`config.mk`:
```
export PLATFORM = asap7
export DESIGN_NAME = ram_bank_flat
export DESIGN_NICKNAME = d
export VERILOG_FILES = /design/src/rtl/ram_pkg.sv /design/src/rtl/ram_bank_if.sv /design/src/rtl/ram_bank_array.sv /design/src/rtl/ram_bank.sv /design/src/flat_wrapper.sv
export SDC_FILE = /design/constraint.sdc
export NUM_CORES = 1
export LEC_CHECK = 0
export ABC_AREA = 1
export ABC_CLOCK_PERIOD_IN_PS = 591
export BUFFER_PORTS_ARGS = -buffer_cell BUFx2_ASAP7_75t_R
export CAP_MARGIN = 0
export CORE_MARGIN = 1.2
export CORE_UTILIZATION = 35
export CORNER = BC
export DETAILED_ROUTE_END_ITERATION = 10
export PLACE_DENSITY = 0.5
export RECOVER_POWER = 25
export SLEW_MARGIN = 5
export SYNTH_ARGS = -nofsm -noshare
export SYNTH_HDL_FRONTEND = slang
export SYNTH_HIERARCHICAL = 1
export SYNTH_MINIMUM_KEEP_SIZE = 0
export SYNTH_SLANG_ARGS = --single-unit
```
`constraint.sdc`:
```
# times in ps, capacitances in fF
create_clock -name CLK -period 591 [get_ports CLK]
set_input_delay 88.65 -clock CLK [delete_from_list [all_inputs] [get_ports CLK]]
set_output_delay 88.65 -clock CLK [all_outputs]
set_load 1 [all_outputs]
```
`src/rtl/ram_pkg.sv`:
```
// Shared types and default geometry for the ram_bank slice.
package ram_pkg;

   localparam int DEF_WIDTH  = 16;
   localparam int DEF_ADDR_W = 3;

   typedef enum logic {
      CLEAR = 1'b0,
      IDLE  = 1'b1
   } state_t;

endpackage

```
`src/rtl/ram_bank_if.sv`:
```
// Access bus for ram_bank: write/read request side and registered read return.
interface ram_bank_if
   import ram_pkg::*;
#(
   parameter int WIDTH  = DEF_WIDTH,
   parameter int ADDR_W = DEF_ADDR_W
);

   logic [WIDTH-1:0]  in;
   logic              load;
   logic              rd;
   logic [ADDR_W-1:0] address;
   logic              clear;
   logic [WIDTH-1:0]  out;
   logic              out_valid;
   logic              ready;

   modport master (
      output in, load, rd, address, clear,
      input  out, out_valid, ready
   );

   modport slave (
      input  in, load, rd, address, clear,
      output out, out_valid, ready
   );

endinterface

```
`src/rtl/ram_bank_array.sv`:
```
// Storage for ram_bank: one synchronous write port, one asynchronous read port.
module ram_bank_array
   import ram_pkg::*;
#(
   parameter int WIDTH  = DEF_WIDTH,
   parameter int ADDR_W = DEF_ADDR_W
) (
   input  logic              clk,
   input  logic              we,
   input  logic [ADDR_W-1:0] waddr,
   input  logic [WIDTH-1:0]  wdata,
   input  logic [ADDR_W-1:0] raddr,
   output logic [WIDTH-1:0]  rdata
);

   localparam int DEPTH = 2 ** ADDR_W;

   logic [WIDTH-1:0] mem [DEPTH];

   always_ff @(posedge clk) begin
      if (we) begin
         mem[waddr] <= wdata;
      end
   end

   assign rdata = mem[raddr];

endmodule

```
`src/rtl/ram_bank.sv`:
```
// Word-addressed RAM bank with a self-sequenced zero-fill and a registered,
// write-first read port.
module ram_bank
   import ram_pkg::*;
#(
   parameter int WIDTH      = DEF_WIDTH,
   parameter int ADDR_W     = DEF_ADDR_W,
   parameter int INIT_CLEAR = 1
) (
   input  logic       CLK,
   input  logic       RST_N,
   ram_bank_if.slave  bus
);

   state_t            state;
   logic [ADDR_W-1:0] cnt;
   logic [WIDTH-1:0]  out_p1;
   logic              vld_p1;

   logic              idle;
   logic              we;
   logic [ADDR_W-1:0] waddr;
   logic [WIDTH-1:0]  wdata;
   logic [WIDTH-1:0]  rdata;
   logic [WIDTH-1:0]  rd_word_p0;

   assign idle = (state == IDLE);

   // Writes are suppressed while reset is sampled so retained contents survive it.
   always_comb begin
      we    = 1'b0;
      waddr = bus.address;
      wdata = bus.in;
      if (RST_N) begin
         if (!idle) begin
            we    = 1'b1;
            waddr = cnt;
            wdata = '0;
         end else if (bus.load) begin
            we = 1'b1;
         end
      end
   end

   ram_bank_array #(
      .WIDTH  (WIDTH),
      .ADDR_W (ADDR_W)
   ) u_array (
      .clk   (CLK),
      .we    (we),
      .waddr (waddr),
      .wdata (wdata),
      .raddr (bus.address),
      .rdata (rdata)
   );

   // Read and write share one address, so a concurrent load always bypasses.
   assign rd_word_p0 = bus.load ? bus.in : rdata;

   // ---- stage p0 -> p1: control state and registered read data ----
   always_ff @(posedge CLK) begin
      if (!RST_N) begin
         state  <= (INIT_CLEAR != 0) ? CLEAR : IDLE;
         cnt    <= '0;
         out_p1 <= '0;
         vld_p1 <= 1'b0;
      end else begin
         vld_p1 <= 1'b0;
         case (state)
            CLEAR: begin
               if (bus.clear) begin
                  cnt <= '0;
               end else if (cnt == '1) begin
                  cnt   <= '0;
                  state <= IDLE;
               end else begin
                  cnt <= cnt + 1'b1;
               end
            end
            IDLE: begin
               if (bus.rd) begin
                  out_p1 <= rd_word_p0;
                  vld_p1 <= 1'b1;
               end
               if (bus.clear) begin
                  cnt   <= '0;
                  state <= CLEAR;
               end
            end
            default: begin
               state <= CLEAR;
               cnt   <= '0;
            end
         endcase
      end
   end

   assign bus.out       = out_p1;
   assign bus.out_valid = vld_p1;
   assign bus.ready     = idle;

endmodule

```
`src/flat_wrapper.sv`:
```
// flat-port wrapper written by rule: the top's interface ports become plain ports
module ram_bank_flat import ram_pkg::*;
#(
   parameter int WIDTH      = DEF_WIDTH,
   parameter int ADDR_W     = DEF_ADDR_W,
   parameter int INIT_CLEAR = 1
)
  (CLK, RST_N, bus_in, bus_load, bus_rd, bus_address, bus_clear, bus_out, bus_out_valid, bus_ready);
  ram_bank_if #(.WIDTH(WIDTH), .ADDR_W(ADDR_W)) bus_i ();
  input  logic CLK;
  input  logic RST_N;
  input wire logic [$bits(bus_i.in)-1:0] bus_in;
  input wire logic [$bits(bus_i.load)-1:0] bus_load;
  input wire logic [$bits(bus_i.rd)-1:0] bus_rd;
  input wire logic [$bits(bus_i.address)-1:0] bus_address;
  input wire logic [$bits(bus_i.clear)-1:0] bus_clear;
  output wire logic [$bits(bus_i.out)-1:0] bus_out;
  output wire logic [$bits(bus_i.out_valid)-1:0] bus_out_valid;
  output wire logic [$bits(bus_i.ready)-1:0] bus_ready;
  assign bus_i.in = bus_in;
  assign bus_i.load = bus_load;
  assign bus_i.rd = bus_rd;
  assign bus_i.address = bus_address;
  assign bus_i.clear = bus_clear;
  assign bus_out = bus_i.out;
  assign bus_out_valid = bus_i.out_valid;
  assign bus_ready = bus_i.ready;
  ram_bank #(.WIDTH(WIDTH), .ADDR_W(ADDR_W), .INIT_CLEAR(INIT_CLEAR)) u_core (.CLK(CLK), .RST_N(RST_N), .bus(bus_i));
endmodule
```
`asap7_excerpts/config.mk`:
```
# Some lines of asap7/config.mk
# The design's config.mk overrides what is set with ?=.
export DONT_USE_CELLS          = *x1p*_ASAP7* *xp*_ASAP7*
export DONT_USE_CELLS          += SDF* ICG*
export IO_PLACER_H             ?= M4
export IO_PLACER_V             ?= M5
export MIN_ROUTING_LAYER       ?= M2
export MIN_CLK_ROUTING_LAYER   ?= M4
export MAX_ROUTING_LAYER       ?= M7
```
`asap7_excerpts/tech.lef`:
```
# Some lines of asap7/lef/asap7_tech_1x_201209.lef
LAYER M1
  TYPE ROUTING ;
  DIRECTION VERTICAL ;
  PITCH 0.036 ;
  WIDTH 0.018 ;
END M1
LAYER M2
  TYPE ROUTING ;
  DIRECTION HORIZONTAL ;
  WIDTH 0.018 ;
  PITCH 0.045 0.036 ;
END M2
LAYER M3
  TYPE ROUTING ;
  DIRECTION VERTICAL ;
  PITCH 0.036 ;
  WIDTH 0.018 ;
END M3
LAYER M4
  TYPE ROUTING ;
  DIRECTION HORIZONTAL ;
  PITCH 0.048 ;
  WIDTH 0.024 ;
END M4
LAYER M5
  TYPE ROUTING ;
  DIRECTION VERTICAL ;
  PITCH 0.048 ;
  WIDTH 0.024 ;
END M5
LAYER M6
  TYPE ROUTING ;
  DIRECTION HORIZONTAL ;
  PITCH 0.064 ;
  WIDTH 0.032 ;
END M6
LAYER M7
  TYPE ROUTING ;
  DIRECTION VERTICAL ;
  PITCH 0.064 ;
  WIDTH 0.032 ;
  TYPE ROUTING ;
  DIRECTION VERTICAL ;
END M7
# Some lines of asap7/lef/asap7sc7p5t_28_R_1x_220121a.lef
SITE asap7sc7p5t
  CLASS CORE ;
  SIZE 0.054 BY 0.270 ;
END asap7sc7p5t
```
`asap7_excerpts/setRC.tcl`:
```
# Some lines of asap7/setRC.tcl
# Resistance in kohm and capacitance in fF, per um of wire. Final timing uses extracted values instead.
set_layer_rc -layer M2 -resistance 4.62311E-02 -capacitance 1.84542E-01
set_layer_rc -layer M3 -resistance 3.63251E-02 -capacitance 1.53955E-01
set_layer_rc -layer M4 -resistance 2.03083E-02 -capacitance 1.89434E-01
set_layer_rc -layer M5 -resistance 1.93005E-02 -capacitance 1.71593E-01
set_layer_rc -layer M6 -resistance 1.18619E-02 -capacitance 1.76146E-01
set_layer_rc -layer M7 -resistance 1.25311E-02 -capacitance 1.47030E-01
set_wire_rc -signal -resistance 3.23151E-02 -capacitance 1.73323E-01
set_wire_rc -clock -resistance 5.13971E-02 -capacitance 1.44549E-01
```
`asap7_excerpts/cells.lib`:
```
/* Parts of the Liberty data used for synthesis and timing (excerpt, values as in the source). It
   holds, for a selection of cell families, the type with the most instances after synthesis (run
   1). Some cells of the worst setup path after layout (run 1) are included. Some of that path's
   arcs have their delay table, in full. Further tables are examples, with their first few index
   points only. Units and nominal conditions, the same in each file, are given once. Everything else
   is left out. */
/* asap7/lib/NLDM/asap7sc7p5t_AO_RVT_FF_nldm_211120.lib.gz */
library (asap7sc7p5t_AO_RVT_FF_nldm_211120) {
  delay_model : table_lookup;
  capacitive_load_unit (1,ff);
  leakage_power_unit : "1pW";
  time_unit : "1ps";
  voltage_unit : "1V";
  nom_temperature : 0;
  nom_voltage : 0.77;
  operating_conditions (PVT_0P77V_0C) {
    process : 1;
    temperature : 0;
    voltage : 0.77;
  }
  lu_table_template (delay_template_7x7_x1) {
    variable_1 : input_net_transition;
    variable_2 : total_output_net_capacitance;
  }
  cell (AO21x1_ASAP7_75t_R) {
    area : 0.08748;
    pin (Y) {
      direction : output;
      function : "(A1 * A2) + (B)";
      timing () {
        related_pin : "A2";
        timing_sense : positive_unate;
        timing_type : combinational;
        cell_rise (delay_template_7x7_x1) {
          index_1 ("5, 10, 20, 40, 80, 160, 320");
          index_2 ("0.72, 1.44, 2.88, 5.76, 11.52, 23.04, 46.08");
          values ( \
            "12.3905, 14.6609, 18.7278, 26.4243, 41.5564, 71.7318, 132", \
            "13.773, 16.0403, 20.1113, 27.8128, 42.9539, 73.1253, 133.401", \
            "15.9433, 18.2661, 22.3658, 30.0145, 45.1426, 75.31, 135.583", \
            "18.6427, 20.9522, 25.113, 32.9493, 48.1292, 78.3025, 138.572", \
            "22.2918, 24.644, 28.7704, 36.5386, 51.8416, 82.3442, 142.557", \
            "26.7957, 29.3292, 33.5759, 41.3537, 56.4963, 86.8103, 147.537", \
            "31.6977, 34.6586, 39.2014, 47.1008, 62.3716, 92.7601, 153.257" \
          );
        }
      }
    }
    pin (A1) {
      direction : input;
      capacitance : 0.620008;
      rise_capacitance : 0.620008;
      fall_capacitance : 0.611597;
    }
    pin (A2) {
      direction : input;
      capacitance : 0.634173;
      rise_capacitance : 0.634173;
      fall_capacitance : 0.634001;
    }
    pin (B) {
      direction : input;
      capacitance : 0.634463;
      rise_capacitance : 0.626818;
      fall_capacitance : 0.634463;
    }
  }
}
/* asap7/lib/NLDM/asap7sc7p5t_INVBUF_RVT_FF_nldm_220122.lib.gz */
library (asap7sc7p5t_INVBUF_RVT_FF_nldm_211120) {
  cell (INVx1_ASAP7_75t_R) {
    area : 0.04374;
    leakage_power () {
      value : 32.6162;
    }
    pin (Y) {
      direction : output;
      function : "!A";
    }
    pin (A) {
      direction : input;
      capacitance : 0.683716;
      rise_capacitance : 0.683678;
      fall_capacitance : 0.683716;
    }
  }
}
/* asap7/lib/NLDM/asap7sc7p5t_OA_RVT_FF_nldm_211120.lib.gz */
library (asap7sc7p5t_OA_RVT_FF_nldm_211120) {
  cell (OAI21x1_ASAP7_75t_R) {
    area : 0.11664;
    leakage_power () {
      value : 91.5746;
    }
    pin (Y) {
      direction : output;
      function : "(!A1 * !A2) + (!B)";
    }
    pin (A1) {
      direction : input;
      capacitance : 1.23921;
      rise_capacitance : 1.23921;
      fall_capacitance : 1.22492;
    }
    pin (A2) {
      direction : input;
      capacitance : 1.07892;
      rise_capacitance : 1.07761;
      fall_capacitance : 1.07892;
    }
    pin (B) {
      direction : input;
      capacitance : 1.37889;
      rise_capacitance : 1.37827;
      fall_capacitance : 1.37889;
    }
  }
}
/* asap7/lib/NLDM/asap7sc7p5t_SIMPLE_RVT_FF_nldm_211120.lib.gz */
library (asap7sc7p5t_SIMPLE_RVT_FF_nldm_250407) {
  lu_table_template (delay_template_7x7) {
    variable_1 : input_net_transition;
    variable_2 : total_output_net_capacitance;
  }
  cell (NAND2x1_ASAP7_75t_R) {
    area : 0.08748;
    cell_leakage_power : 73.0228;
    leakage_power () {
      value : 73.0228;
    }
    pin (Y) {
      direction : output;
      function : "(!A) + (!B)";
      timing () {
        related_pin : "A";
        timing_sense : negative_unate;
        timing_type : combinational;
        cell_rise (delay_template_7x7) {
          index_1 ("5, 10, 20, 40, 80, 160, 320");
          index_2 ("0.72, 1.44, 2.88, 5.76, 11.52, 23.04, 46.08");
          values ( \
            "7.75494, 9.7572, 13.6493, 21.2951, 36.4812, 66.7706, 127.311", \
            "9.39398, 11.4082, 15.3268, 23.0008, 38.2052, 68.507, 129.047", \
            "12.2943, 14.6909, 18.764, 26.4519, 41.6977, 72.0438, 132.584", \
            "16.4925, 19.5726, 24.8797, 33.49, 48.736, 79.0879, 139.679", \
            "22.6271, 26.6672, 33.6571, 44.9163, 62.784, 93.2773, 153.858", \
            "31.9254, 37.2873, 46.4897, 61.2265, 84.8613, 121.191, 182.38", \
            "47.13, 54.009, 65.6682, 85.2453, 116.418, 164.373, 238.201" \
          );
        }
      }
    }
    pin (A) {
      direction : input;
      capacitance : 1.07898;
      rise_capacitance : 1.07898;
      fall_capacitance : 1.04531;
    }
    pin (B) {
      direction : input;
      capacitance : 1.08055;
      rise_capacitance : 1.07894;
      fall_capacitance : 1.08055;
    }
  }
  cell (NOR2x1_ASAP7_75t_R) {
    area : 0.08748;
    cell_leakage_power : 45.8729;
    leakage_power () {
      value : 45.8729;
    }
    pin (Y) {
      direction : output;
      function : "(!A * !B)";
    }
    pin (A) {
      direction : input;
      capacitance : 1.08944;
      rise_capacitance : 1.05275;
      fall_capacitance : 1.08944;
    }
    pin (B) {
      direction : input;
      capacitance : 1.10419;
      rise_capacitance : 1.10419;
      fall_capacitance : 1.10223;
    }
  }
}
/* asap7/lib/NLDM/asap7sc7p5t_SEQ_RVT_FF_nldm_220123.lib */
library (asap7sc7p5t_SEQ_RVT_FF_nldm_220123) {
  lu_table_template (delay_template_7x7) {
    variable_1 : input_net_transition;
    variable_2 : total_output_net_capacitance;
  }
  power_lut_template (passive_power_template_7x1) {
    variable_1 : input_transition_time;
  }
  cell (DFFHQNx1_ASAP7_75t_R) {
    area : 0.2916;
    leakage_power () {
      value : 150.698;
    }
    pin (QN) {
      direction : output;
      function : "IQN";
      timing () {
        related_pin : "CLK";
        timing_sense : non_unate;
        timing_type : rising_edge;
        cell_fall (delay_template_7x7) {
          index_1 ("5, 10, 20, 40, 80, 160, 320");
          index_2 ("0.72, 1.44, 2.88, 5.76, 11.52, 23.04, 46.08");
          values ( \
            "32.221, 35.789, 41.5655, 50.4255, 65.2031, 92.4605, 145.878", \
            "33.746, 37.3171, 43.095, 51.954, 66.7169, 93.9906, 147.409", \
            "36.461, 40.0331, 45.8049, 54.6668, 69.46, 96.7046, 150.123", \
            "40.3932, 43.9543, 49.7248, 58.5865, 73.3693, 100.627, 154.045", \
            "45.564, 49.1282, 54.8955, 63.7651, 78.5317, 105.809, 159.231", \
            "52.3004, 55.8437, 61.6145, 70.4879, 85.2735, 112.537, 165.966", \
            "60.604, 64.1543, 69.9242, 78.7897, 93.5819, 120.861, 174.31" \
          );
        }
      }
    }
    pin (CLK) {
      direction : input;
      capacitance : 0.52201;
      rise_capacitance : 0.517449;
      fall_capacitance : 0.52201;
      internal_power () {
        when : "(!D * !QN)";
        fall_power (passive_power_template_7x1) {
          index_1 ("5, 10, 20");
          values ( \
            "0.729938, 0.724046, 0.718802" \
          );
        }
      }
    }
    pin (D) {
      direction : input;
      capacitance : 0.62135;
      rise_capacitance : 0.62135;
      fall_capacitance : 0.619256;
    }
    ff (IQN,IQNN) {
      clocked_on : "CLK";
      next_state : "!D";
    }
  }
}
```
=== Cells and area after synthesis (run 1), for the excerpt's cell types ===
{| class="wikitable"
|+ Cells by type
! cell !! count !! area (um2)
|-
| DFFHQNx1 || 149 || 43.448
|-
| NAND2x1 || 147 || 12.860
|-
| INVx1 || 117 || 5.118
|-
| OAI21x1 || 96 || 11.197
|-
| NOR2x1 || 92 || 8.048
|-
| AO21x1 || 41 || 3.587
|-
| types not in the excerpt (20) || 303 || 32.761
|-
| total || 945 || 117.019
|}

=== Worst setup path after layout (run 1), arc by arc ===
Loads are pin plus wire capacitance. Wire resistance can move a delay away from a plain table lookup.

* Path type: register to register
* Launch clock arrival: 63.1 ps

{| class="wikitable"
|+ Arcs
! cell !! arc !! transitions !! input wire delay (ps) !! input transition (ps) !! output load (fF) !! arc delay (ps) !! output arrival (ps)
|-
| DFFHQNx1 || CLK->QN || rise->fall || 0.0 || 13.2 || 10.36 || 64.2 || 127.3
|-
| NAND2x1 || A->Y || fall->rise || 0.8 || 63.3 || 22.04 || 82.8 || 210.8
|-
| AO21x1 || A2->Y || rise->rise || 3.0 || 147.7 || 3.52 || 34.4 || 248.3
|-
| NOR2x1 || B->Y || rise->fall || 0.4 || 25.8 || 3.33 || 17.9 || 266.5
|-
| NAND2x1 || A->Y || fall->rise || 0.2 || 23.7 || 37.01 || 105.0 || 371.7
|-
| NOR2x1 || B->Y || rise->fall || 13.7 || 243.7 || 0.70 || 20.8 || 406.2
|-
| AO21x2 || B->Y || fall->fall || 0.1 || 32.3 || 0.72 || 22.6 || 428.9
|}

* Data arrival time: 428.9 ps
* Required time: 651.0 ps
* Slack: 222.1 ps

==> results of run 1 <==
-- logic make-up after synthesis --
group	Yosys count	share of synthesized area, %
and+or+nand+nor	348	27.3
AOI/OAI and AO/OA	266	25.4
buffers and inverters	182	10.2
DFF	149	37.1
-- stage by stage --
step                      util, %  hold slack, ps
after global placement       35.8            44.4
after CTS                    37.8            31.6
final                        37.8            35.2
after global routing         37.8            30.9
after floorplan                 -            43.6
after detailed placement     35.8            44.4
-- area by class of cell --
class / count / area (sq um) / share of cell area (%)
multi-input cells: 614 / 61.5 / 49.5
clock buffers: 27 / 6.08 / 4.89
inverters: 125 / 5.66 / 4.55
well taps: 134 / 3.91 / 3.14
repair buffers: 44 / 3.25 / 2.62
flip-flops and latches: 149 / 43.4 / 35.0
clock inverters: 5 / 0.452 / 0.364
-- cell usage in the layout (no fill, tap or decap), types with 4 or more instances in the layout --
cell type	instances
BUFx24	4
OR2x2	16
NAND2x2	7
OA21x2	49
BUFx10	16
AND2x2	66
AO21x2	28
INVx1	119
NOR2x2	14
DFFHQNx1	149
BUFx2	43
AOI211x1	17
NOR2x1	92
AOI21x1	35
NAND2x1	150
AO21x1	41
OAI21x1	96
INVx2	4
-- flip-flops by register name, indices dropped and copies added, names as in the netlist --
signal / flops
u_core/cnt: 3
u_core/u_array/mem: 128
u_core/bus.ready: 1
u_core/bus.out_valid: 1
u_core/bus.out: 16
-- worst paths after layout --
path                                                           end  slack [ps]                          startpoint
worst min register to register  u_core/u_array/mem[1][9]$_DFFE_PP_          45  u_core/u_array/mem[1][9]$_DFFE_PP_
worst max register to register  u_core/u_array/mem[0][8]$_DFFE_PP_         222         u_core/bus.ready$_SDFF_PN0_
worst min-delay path                   u_core/bus.ready$_SDFF_PN0_          35                           bus_clear
worst max-delay path            u_core/u_array/mem[0][8]$_DFFE_PP_         222         u_core/bus.ready$_SDFF_PN0_
-- worst max-delay path: stages, from the launching register on --
cell,delay [ps]
DFFHQNx1,64
NAND2x1,83
AO21x1,34
NOR2x1,18
NAND2x1,105
NOR2x1,21
AO21x2,23
-- routing by layer --
| metal | routed length [um] | share of wire (%) | up-vias |
|---|---|---|---|
| M6 | 0 | 0 | 0 |
| M7 | 0 | 0 | - |
| M3 | 1130 | 48 | 166 |
| M1 | - | - | 2961 |
| M4 | 65 | 2.7 | 45 |
| M5 | 47 | 2.0 | 0 |
| M2 | 1130 | 48 | 3984 |
-- power by group --
group	switching (mW)	internal, mW	total (mW)
registers	0.0332	0.500	0.533
clock network	0.165	0.297	0.463
logic	0.141	0.134	0.276
total	0.340	0.932	1.27
==> impl_metrics.py, run 1 <==
metrics = {
    "timing": {
        "finalWorstPathRequiredPeriod_ps": 369,
        "slew_headroom_pct": 23.5,
        "final.period_utilization_pct": 62.4,
        "slew_viol_final": 0,
        "tns_ps": 0,
        "post-route-worst-setup-slack_ps": 222,
        "hold_viol_final": 0,
        "tightest_slew_ps": 245,
        "final-setup-viol-count": 0,
        "rsz0062_at_grt": "false",
        "timing.fmax_mhz": 2710,
        "clock_skew_ps": 4.04,
    },
    "synth": {
        "share_of_synthesized_area_occupied_by_flip_flops_and_latches_pct": 37.1,
        "synth_area_leaders": "DFFHQNx1, NAND2x1, OAI21x1",
        "post-synth-top-area-fraction_pct": 37.1,
        "syn_avg_cell_area_sq_um": 0.124,
        "synth_most_common_cell": "DFFHQNx1",
        "synth_cells": 945,
        "ys_warn_count": 34,
        "netlist-cell-type-count": 26,
        "synth-main-ff-cell": "DFFHQNx1",
        "netlist_area_sq_um": 117,
        "synth-async-reset-ratio_pct": 0,
        "synth_largest_area_cell": "DFFHQNx1",
        "synth_commonest_cells": "DFFHQNx1, NAND2x1, INVx1",
        "synth.ff_latch_count": 149,
        "synth_fp_nets": 969,
    },
    "floorplan": {
        "core_area_sq_um": 329,
        "design.die.area_sq_um": 428,
        "die_width_um": 20.7,
        "starting_density_of_the_core_pct": 35.5,
        "floorplan.die.height_um": 20.7,
        "ios": 42,
        "total_number_of_placement_rows": 67,
    },
    "flow_run": {
        "max_cap_viol_count": 0,
    },
    "clocking": {
        "cts_root_buffer": "BUFx4",
        "cts.sinks": 149,
        "numCtsBuffers": 17,
        "clk_pin_slew_worst_paths_ps": 13,
        "tritoncts": "built",
        "holdBufCountCts": 0,
        "post-cts-setup-buffers": 0,
        "max-clock-path-buffers": 2,
        "worst_skew_pair.late_latency_ps": 63,
        "cts-htree-levels": 4,
        "postCtsResizedCells": 0,
    },
    "finish": {
        "fillers": 1629,
        "num_antenna_cells": 0,
        "final_area_sq_um": 124,
        "layout-area-overhead-vs-synth_pct": 6.22,
        "final_non_filler_cell_total": 1098,
        "layout.nets": 975,
        "post_route_cells_drive_above_1_share_pct": 27.3,
    },
    "detailed_routing": {
        "number_of_design_rule_violations_left_by_the_first_detailed_router_iteration": 107,
        "antenna_left": 0,
        "route.vias.total": 7156,
        "wl_per_cell_um": 2.16,
        "dr.pass1.iters": 4,
        "wl_um": 2370,
        "detail_route.vias_per_cell": 6.52,
        "post-route-drc-count": 0,
    },
    "placed_design": {
        "pre_cts_slack_ps": 253,
        "area_after_dpl_sq_um": 118,
        "dp_hpwl_um": 1410,
        "placed_cells_incl_taps": 1066,
        "gp_routability_congestion": 0.553,
        "place.port_buffers": 41,
    },
    "min_path": {
        "holdCritPathClass": "in2reg",
        "timing.hold.worst_path_depth": 2,
    },
    "outcome": {
        "status": "finished clean",
    },
    "critical_path": {
        "cp_max_fo": 32,
        "critical_path_required_ps": 651,
        "endpoint_kind": "flip-flop",
        "critical_path.startpoint_type": "flip-flop",
        "worstPathArrival_ps": 429,
        "critical_path_class": "reg2reg",
        "worst_r2r_path_depth": 6,
    },
    "grt": {
        "globalRouteOverflowTotal": 0,
        "grt_most_used_layer": "M2",
        "grt_start_max_net_pins": 55,
        "groute.usage.overall_pct": 6.85,
        "wire_length_of_the_first_global_routing_pass_um": 3610,
        "m4_usage_pct": 1.36,
        "grt.m2_usage_pct": 17.0,
        "routing_usage_on_m3_pct": 13.3,
        "grt_pass1_vias": 6536,
    },
    "power_and_ir_drop": {
        "cellPowerDensity_nw_per_um2": 10200,
        "cellLeakagePower_nw": 75.2,
        "peakVddDrop_v": 0.00286,
        "report.power.total_mw": 1.27,
    },
}
No activity file was read; power rests on OpenSTA's default activity.
==> inputs of run 2 (changes only) <==
ABC_CLOCK_PERIOD_IN_PS = 325   (was 591)
PLACE_DENSITY = 0.51   (was 0.5)
clock period = 325 ps   (was 591 ps; I/O delays follow)
==> impl_metrics.py, run 2 (same netlist as run 1, synthesis figures left out) <==
metrics = {
    "timing": {
        "clock_skew_ps": 3.78,
        "hold-worst-slack_ps": 3.29,
        "finalWorstPathRequiredPeriod_ps": 281,
        "tns_ps": 0,
        "post-route-worst-setup-slack_ps": 43.9,
        "slew_viol_final": 0,
        "slew_headroom_pct": 29.7,
        "timing.fmax_mhz": 3560,
        "final-setup-viol-count": 0,
        "tightest_slew_ps": 225,
        "rsz0062_at_grt": "false",
        "final.period_utilization_pct": 86.5,
        "hold_viol_final": 0,
    },
    "critical_path": {
        "timing.critical_path.slowest_cell_delay_ps": 57,
        "timing.critical_path.slowest_stage_cell": "NAND2x1",
        "endpoint_kind": "flip-flop",
        "critical_path_class": "reg2reg",
        "critical_path.startpoint_type": "flip-flop",
        "critical_path.most_common_cell": "NAND2x1",
        "worst_r2r_endpoint": "u_core/u_array/mem[3][6]$_DFFE_PP_",
        "worst-r2r-setup-slack_ps": 44,
        "worstPathArrival_ps": 331,
        "worst_r2r_path_depth": 8,
        "cp_max_fo": 26,
        "critical_path.reg2reg.startpoint": "u_core/bus.ready$_SDFF_PN0_",
        "worstPathCellList": "NAND2x1, NOR2x1, AO21x1, AND2x2, NAND2x1, BUFx6f, NAND2x1, OAI21x1",
        "critical_path_required_ps": 375,
    },
    "clocking": {
        "numCtsBuffers": 17,
        "max-clock-path-buffers": 2,
        "postCtsResizedCells": 0,
        "cts-htree-levels": 4,
        "cts.sinks": 149,
        "tritoncts": "built",
        "cts_root_buffer": "BUFx4",
        "worst_skew_pair.late_latency_ps": 63,
        "clk_pin_slew_worst_paths_ps": 13,
    },
    "finish": {
        "postLayoutCoreUtil_pct": 38.1,
        "num_antenna_cells": 0,
        "layout-area-overhead-vs-synth_pct": 7.10,
        "layout.nets": 988,
        "largest-register": "u_core/u_array/mem",
        "post_route_cells_drive_above_1_share_pct": 28.4,
        "fillers": 1624,
        "largest_reg_flops": 128,
        "final_cell_mix": "NAND2x1, DFFHQNx1, INVx1, OAI21x1, NOR2x1",
        "layout.cells.most_common": "NAND2x1",
        "final_area_sq_um": 125,
    },
    "power_and_ir_drop": {
        "power_frac_comb_pct": 22.1,
        "cellPowerDensity_nw_per_um2": 18100,
        "cellLeakagePower_nw": 76.3,
        "share_seq_of_total_power_pct": 42.8,
        "peakVddDrop_v": 0.00432,
        "clkPwrFrac_pct": 35.1,
        "cellInternalPower_mw": 1.65,
        "total_switching_power_mw": 0.621,
        "sw_frac_of_total_pct": 27.4,
    },
    "detailed_routing": {
        "wl_per_cell_um": 1.97,
        "detail_route.wirelength.m2_um": 1020,
        "antenna_left": 0,
        "detailroute.wirelength.m4_um": 69,
        "number_of_design_rule_violations_left_by_the_first_detailed_router_iteration": 69,
        "post-route-drc-count": 0,
        "detail_route.vias_per_cell": 6.43,
        "detailroute.wirelength.m3_um": 1060,
        "route.vias.total": 7146,
        "wl_um": 2190,
        "dr.pass1.iters": 4,
    },
    "min_path": {
        "timing.hold.worst_path_depth": 2,
        "holdPathEnd": "u_core/cnt[0]$_SDFFE_PN0P_",
        "holdCritPathClass": "in2reg",
        "holdCritStartpoint": "RST_N",
    },
    "floorplan": {
        "core_area_sq_um": 329,
        "die_width_um": 20.7,
        "design.die.area_sq_um": 428,
        "ios": 42,
        "floorplan.die.height_um": 20.7,
        "total_number_of_placement_rows": 67,
        "starting_density_of_the_core_pct": 35.5,
    },
    "grt": {
        "groute.usage.overall_pct": 6.37,
        "wire_length_of_the_first_global_routing_pass_um": 3430,
        "grt_start_max_net_pins": 36,
        "globalRouteOverflowTotal": 0,
        "grt_pass1_vias": 6552,
    },
    "placed_design": {
        "pre_cts_slack_ps": 49.7,
        "place.port_buffers": 41,
        "dp_hpwl_um": 1470,
        "gp_routability_congestion": 0.527,
        "area_after_dpl_sq_um": 119,
    },
    "outcome": {
        "status": "finished clean",
    },
    "flow_run": {
        "max_cap_viol_count": 0,
    },
}
==> run 2: changes by cell type in the layout (fill, tap and decap cells not counted), sizes merged <==
cell	change
INV	+2
BUF	+11
==> run 2: worst max path at each step <==
| stage | from | to | slack (ps) |
|---|---|---|---|
| after floorplan | u_core/bus.ready$_SDFF_PN0_ | u_core/u_array/mem[5][10]$_DFFE_PP_ | 109 |
| after global placement | RST_N | u_core/u_array/mem[2][7]$_DFFE_PP_ | 51 |
| after detailed placement | RST_N | u_core/u_array/mem[2][10]$_DFFE_PP_ | 50 |
| after CTS | u_core/bus.ready$_SDFF_PN0_ | u_core/u_array/mem[2][10]$_DFFE_PP_ | 70 |
| after global routing | u_core/bus.ready$_SDFF_PN0_ | u_core/u_array/mem[3][5]$_DFFE_PP_ | 29 |
| final | u_core/bus.ready$_SDFF_PN0_ | u_core/u_array/mem[3][6]$_DFFE_PP_ | 44 |
==> run 2: cell type report <==
type	instances	area, sq um	share of cell area (%)
clock buffer	25	5.53	4.41
clock inverter	7	0.583	0.465
inverter	125	5.58	4.46
multi-input combinational	614	61.4	49.0
sequential	149	43.4	34.7
tap	134	3.91	3.12
timing repair buffer	57	4.84	3.86
==> run 2: per-layer routing <==
layer / global-route usage (%) / vias up / part of all wire, %
M7: 0 / - / 0
M6: 0 / 0 / 0
M5: 1.54 / 0 / 2.1
M4: 1.60 / 45 / 3.2
M3: 12.6 / 156 / 48
M2: 15.2 / 3957 / 46
M1: - / 2988 / -
==> run 2: what timing repair did <==
item | 4_1_cts | 5_1_grt
setup buffers | 0 | 0
hold buffers | 1 | 0
endpoints found under the hold margin | 1 | 0
==> run 2: through the flow <==
stage               total power, mW  instances
CTS                            2.28       1111
global placement               1.49       1078
global route                   2.33       1111
detailed placement             1.49       1078
finish                         2.27       1111
floorplan                      1.46        945
==> run 2: power groups by stage <==
stage / logic (mW) / registers [mW] / clock network [mW]
after CTS: 0.505 / 0.971 / 0.803
after detailed placement: 0.502 / 0.992 / 0
after global placement: 0.501 / 0.992 / 0
after global routing: 0.528 / 0.976 / 0.825
final: 0.501 / 0.970 / 0.796
after floorplan: 0.470 / 0.987 / 0
==> run 2: critical path, delay by kind of cell, from the launching register on <==
| kind | cells | cell delay [ps] |
|---|---|---|
| and+or+nand+nor | 5 | 148 |
| AOI/OAI and AO/OA | 2 | 31 |
| buffers and inverters | 1 | 32 |
| DFF | 1 | 40 |
==> inputs of run 3 (changes only) <==
ABC_AREA = default   (was 1)
PLACE_DENSITY = 0.52   (was 0.51)
==> impl_metrics.py, run 3 <==
metrics = {
    "outcome": {
        "status": "finished clean",
    },
    "placed_design": {
        "dp_hpwl_um": 1420,
        "area_after_dpl_sq_um": 105,
        "placed_cells_incl_taps": 940,
        "place.port_buffers": 41,
        "pre_cts_slack_ps": 66.0,
        "gp_routability_congestion": 0.515,
    },
    "finish": {
        "final_non_filler_cell_total": 973,
        "largest_reg_flops": 128,
        "num_antenna_cells": 0,
        "final_cell_mix": "DFFHQNx1, AO21x1, NAND2x1, INVx1, NOR2x1",
        "layout-area-overhead-vs-synth_pct": 7.65,
        "final_area_sq_um": 111,
        "post_route_cells_drive_above_1_share_pct": 31.9,
        "layout.cells.most_common": "DFFHQNx1",
        "largest-register": "u_core/u_array/mem",
        "layout.nets": 860,
    },
    "synth": {
        "synth_most_common_cell": "DFFHQNx1",
        "ys_warn_count": 34,
        "synth_largest_area_cell": "DFFHQNx1",
        "synth_area_leaders": "DFFHQNx1, AO21x1, NAND2x1",
        "netlist-cell-type-count": 25,
        "synth_commonest_cells": "DFFHQNx1, AO21x1, NAND2x1",
        "synth-main-ff-cell": "DFFHQNx1",
        "post-synth-top-area-fraction_pct": 42.3,
        "synth-async-reset-ratio_pct": 0,
        "netlist_area_sq_um": 103,
        "share_of_synthesized_area_occupied_by_flip_flops_and_latches_pct": 42.3,
        "synth.ff_latch_count": 149,
        "synth_cells": 808,
        "syn_avg_cell_area_sq_um": 0.127,
        "synth_fp_nets": 832,
    },
    "grt": {
        "grt_start_max_net_pins": 39,
        "globalRouteOverflowTotal": 0,
        "groute.usage.overall_pct": 6.69,
        "grt_pass1_vias": 5836,
        "wire_length_of_the_first_global_routing_pass_um": 3200,
    },
    "critical_path": {
        "critical_path.startpoint_type": "flip-flop",
        "worstPathArrival_ps": 324,
        "critical_path_required_ps": 378,
        "cp_max_fo": 15,
        "endpoint_kind": "flip-flop",
        "critical_path_class": "reg2reg",
    },
    "clocking": {
        "post-cts-setup-buffers": 0,
        "max-clock-path-buffers": 2,
        "tritoncts": "built",
        "clk_pin_slew_worst_paths_ps": 15,
        "worst_skew_pair.late_latency_ps": 63,
        "cts_root_buffer": "BUFx4",
        "numCtsBuffers": 17,
        "cts-htree-levels": 4,
        "cts.sinks": 149,
    },
    "floorplan": {
        "starting_density_of_the_core_pct": 35.9,
        "ios": 42,
        "die_width_um": 19.5,
        "design.die.area_sq_um": 381,
        "floorplan.die.height_um": 19.5,
        "total_number_of_placement_rows": 62,
        "core_area_sq_um": 286,
    },
    "flow_run": {
        "max_cap_viol_count": 0,
    },
    "min_path": {
        "holdCritPathClass": "in2reg",
    },
    "detailed_routing": {
        "detail_route.wirelength.m2_um": 1020,
        "number_of_design_rule_violations_left_by_the_first_detailed_router_iteration": 186,
        "detail_route.vias_per_cell": 6.74,
        "dr.pass1.iters": 3,
        "route.vias.total": 6554,
        "post-route-drc-count": 0,
        "detailroute.wirelength.m3_um": 969,
        "detailroute.wirelength.m4_um": 91,
        "antenna_left": 0,
        "wl_um": 2110,
        "wl_per_cell_um": 2.16,
    },
    "timing": {
        "tightest_slew_ps": 111,
        "slew_viol_final": 0,
        "finalWorstPathRequiredPeriod_ps": 271,
        "slew_headroom_pct": 65.5,
        "rsz0062_at_grt": "false",
        "final-setup-viol-count": 0,
        "clock_skew_ps": 4.93,
        "tns_ps": 0,
        "hold_viol_final": 0,
        "post-route-worst-setup-slack_ps": 54.2,
        "timing.fmax_mhz": 3690,
        "final.period_utilization_pct": 83.3,
    },
    "power_and_ir_drop": {
        "peakVddDrop_v": 0.00481,
        "cellPowerDensity_nw_per_um2": 20200,
        "cellLeakagePower_nw": 71.7,
    },
}
-- run 3: what timing repair did --
action                                  in CTS  in global routing
hold buffers                                 1                  0
resized for setup                            0                  0
endpoints found under the setup margin       0                  0
endpoints found under the hold margin        1                  0
-- run 3: worst paths after layout --
path / start / to / slack, ps / cells past startpoint
worst max-delay path: u_core/bus.ready$_SDFF_PN0_ / u_core/u_array/mem[4][10]$_DFFE_PP_ / 54 / 7
worst min-delay path: bus_clear / u_core/cnt[0]$_SDFFE_PN0P_ / 11 / 4
worst max register to register: u_core/bus.ready$_SDFF_PN0_ / u_core/u_array/mem[4][10]$_DFFE_PP_ / 54 / 7
worst min register to register: u_core/u_array/mem[2][11]$_DFFE_PP_ / u_core/u_array/mem[2][11]$_DFFE_PP_ / 45 / 2
-- run 3: layer usage --
metal,share of wire (%),up-vias,track usage (%)
M1,-,2726,-
M2,48,3621,16.8
M3,46,185,12.8
M4,4.3,22,1.64
M5,1.3,0,1.39
M6,0,0,0
M7,0,-,0
-- run 3: final cells by class --
class	instances	area, sq um
Tap cell	124	3.62
Timing Repair Buffer	63	5.19
Multi-Input combinational cell	515	48.9
Inverter	90	4.01
Clock inverter	9	0.744
Fill cell	1479	175
Sequential cell	149	43.4
Clock buffer	23	4.62
-- run 3: per-stage QoR --
step	total power, mW	utilization, %	hold WS [ps]
finish	2.24	38.7	11.0
global route	2.30	38.7	9.65
CTS	2.24	38.8	10.1
detailed placement	1.55	36.9	44.7
global placement	1.55	36.9	45.0
floorplan	1.51	-	43.9
-- run 3: cells by family after synthesis --
kind of cell              Yosys count  synth area share, %
DFF                               149                 42.3
AOI/OAI and AO/OA                 247                 24.1
and+or+nand+nor                   267                 23.5
xor gates and xnor gates            1                0.156
buffers and inverters             144                 9.94
-- run 3: report_power, final --
group          total (mW)  internal [mW]  switching [mW]
registers            1.07          0.951           0.122
logic               0.462          0.273           0.188
clock network       0.701          0.410           0.290
total                2.24           1.63           0.601
-- run 3: critical path, stage by stage, from the launching register on --
cell,delay (ps)
DFFHQNx1,52
NAND2x1,50
NOR2x1,15
AO21x1,31
OR4x2,54
BUFx3,28
NAND2x1,10
OA21x2,16
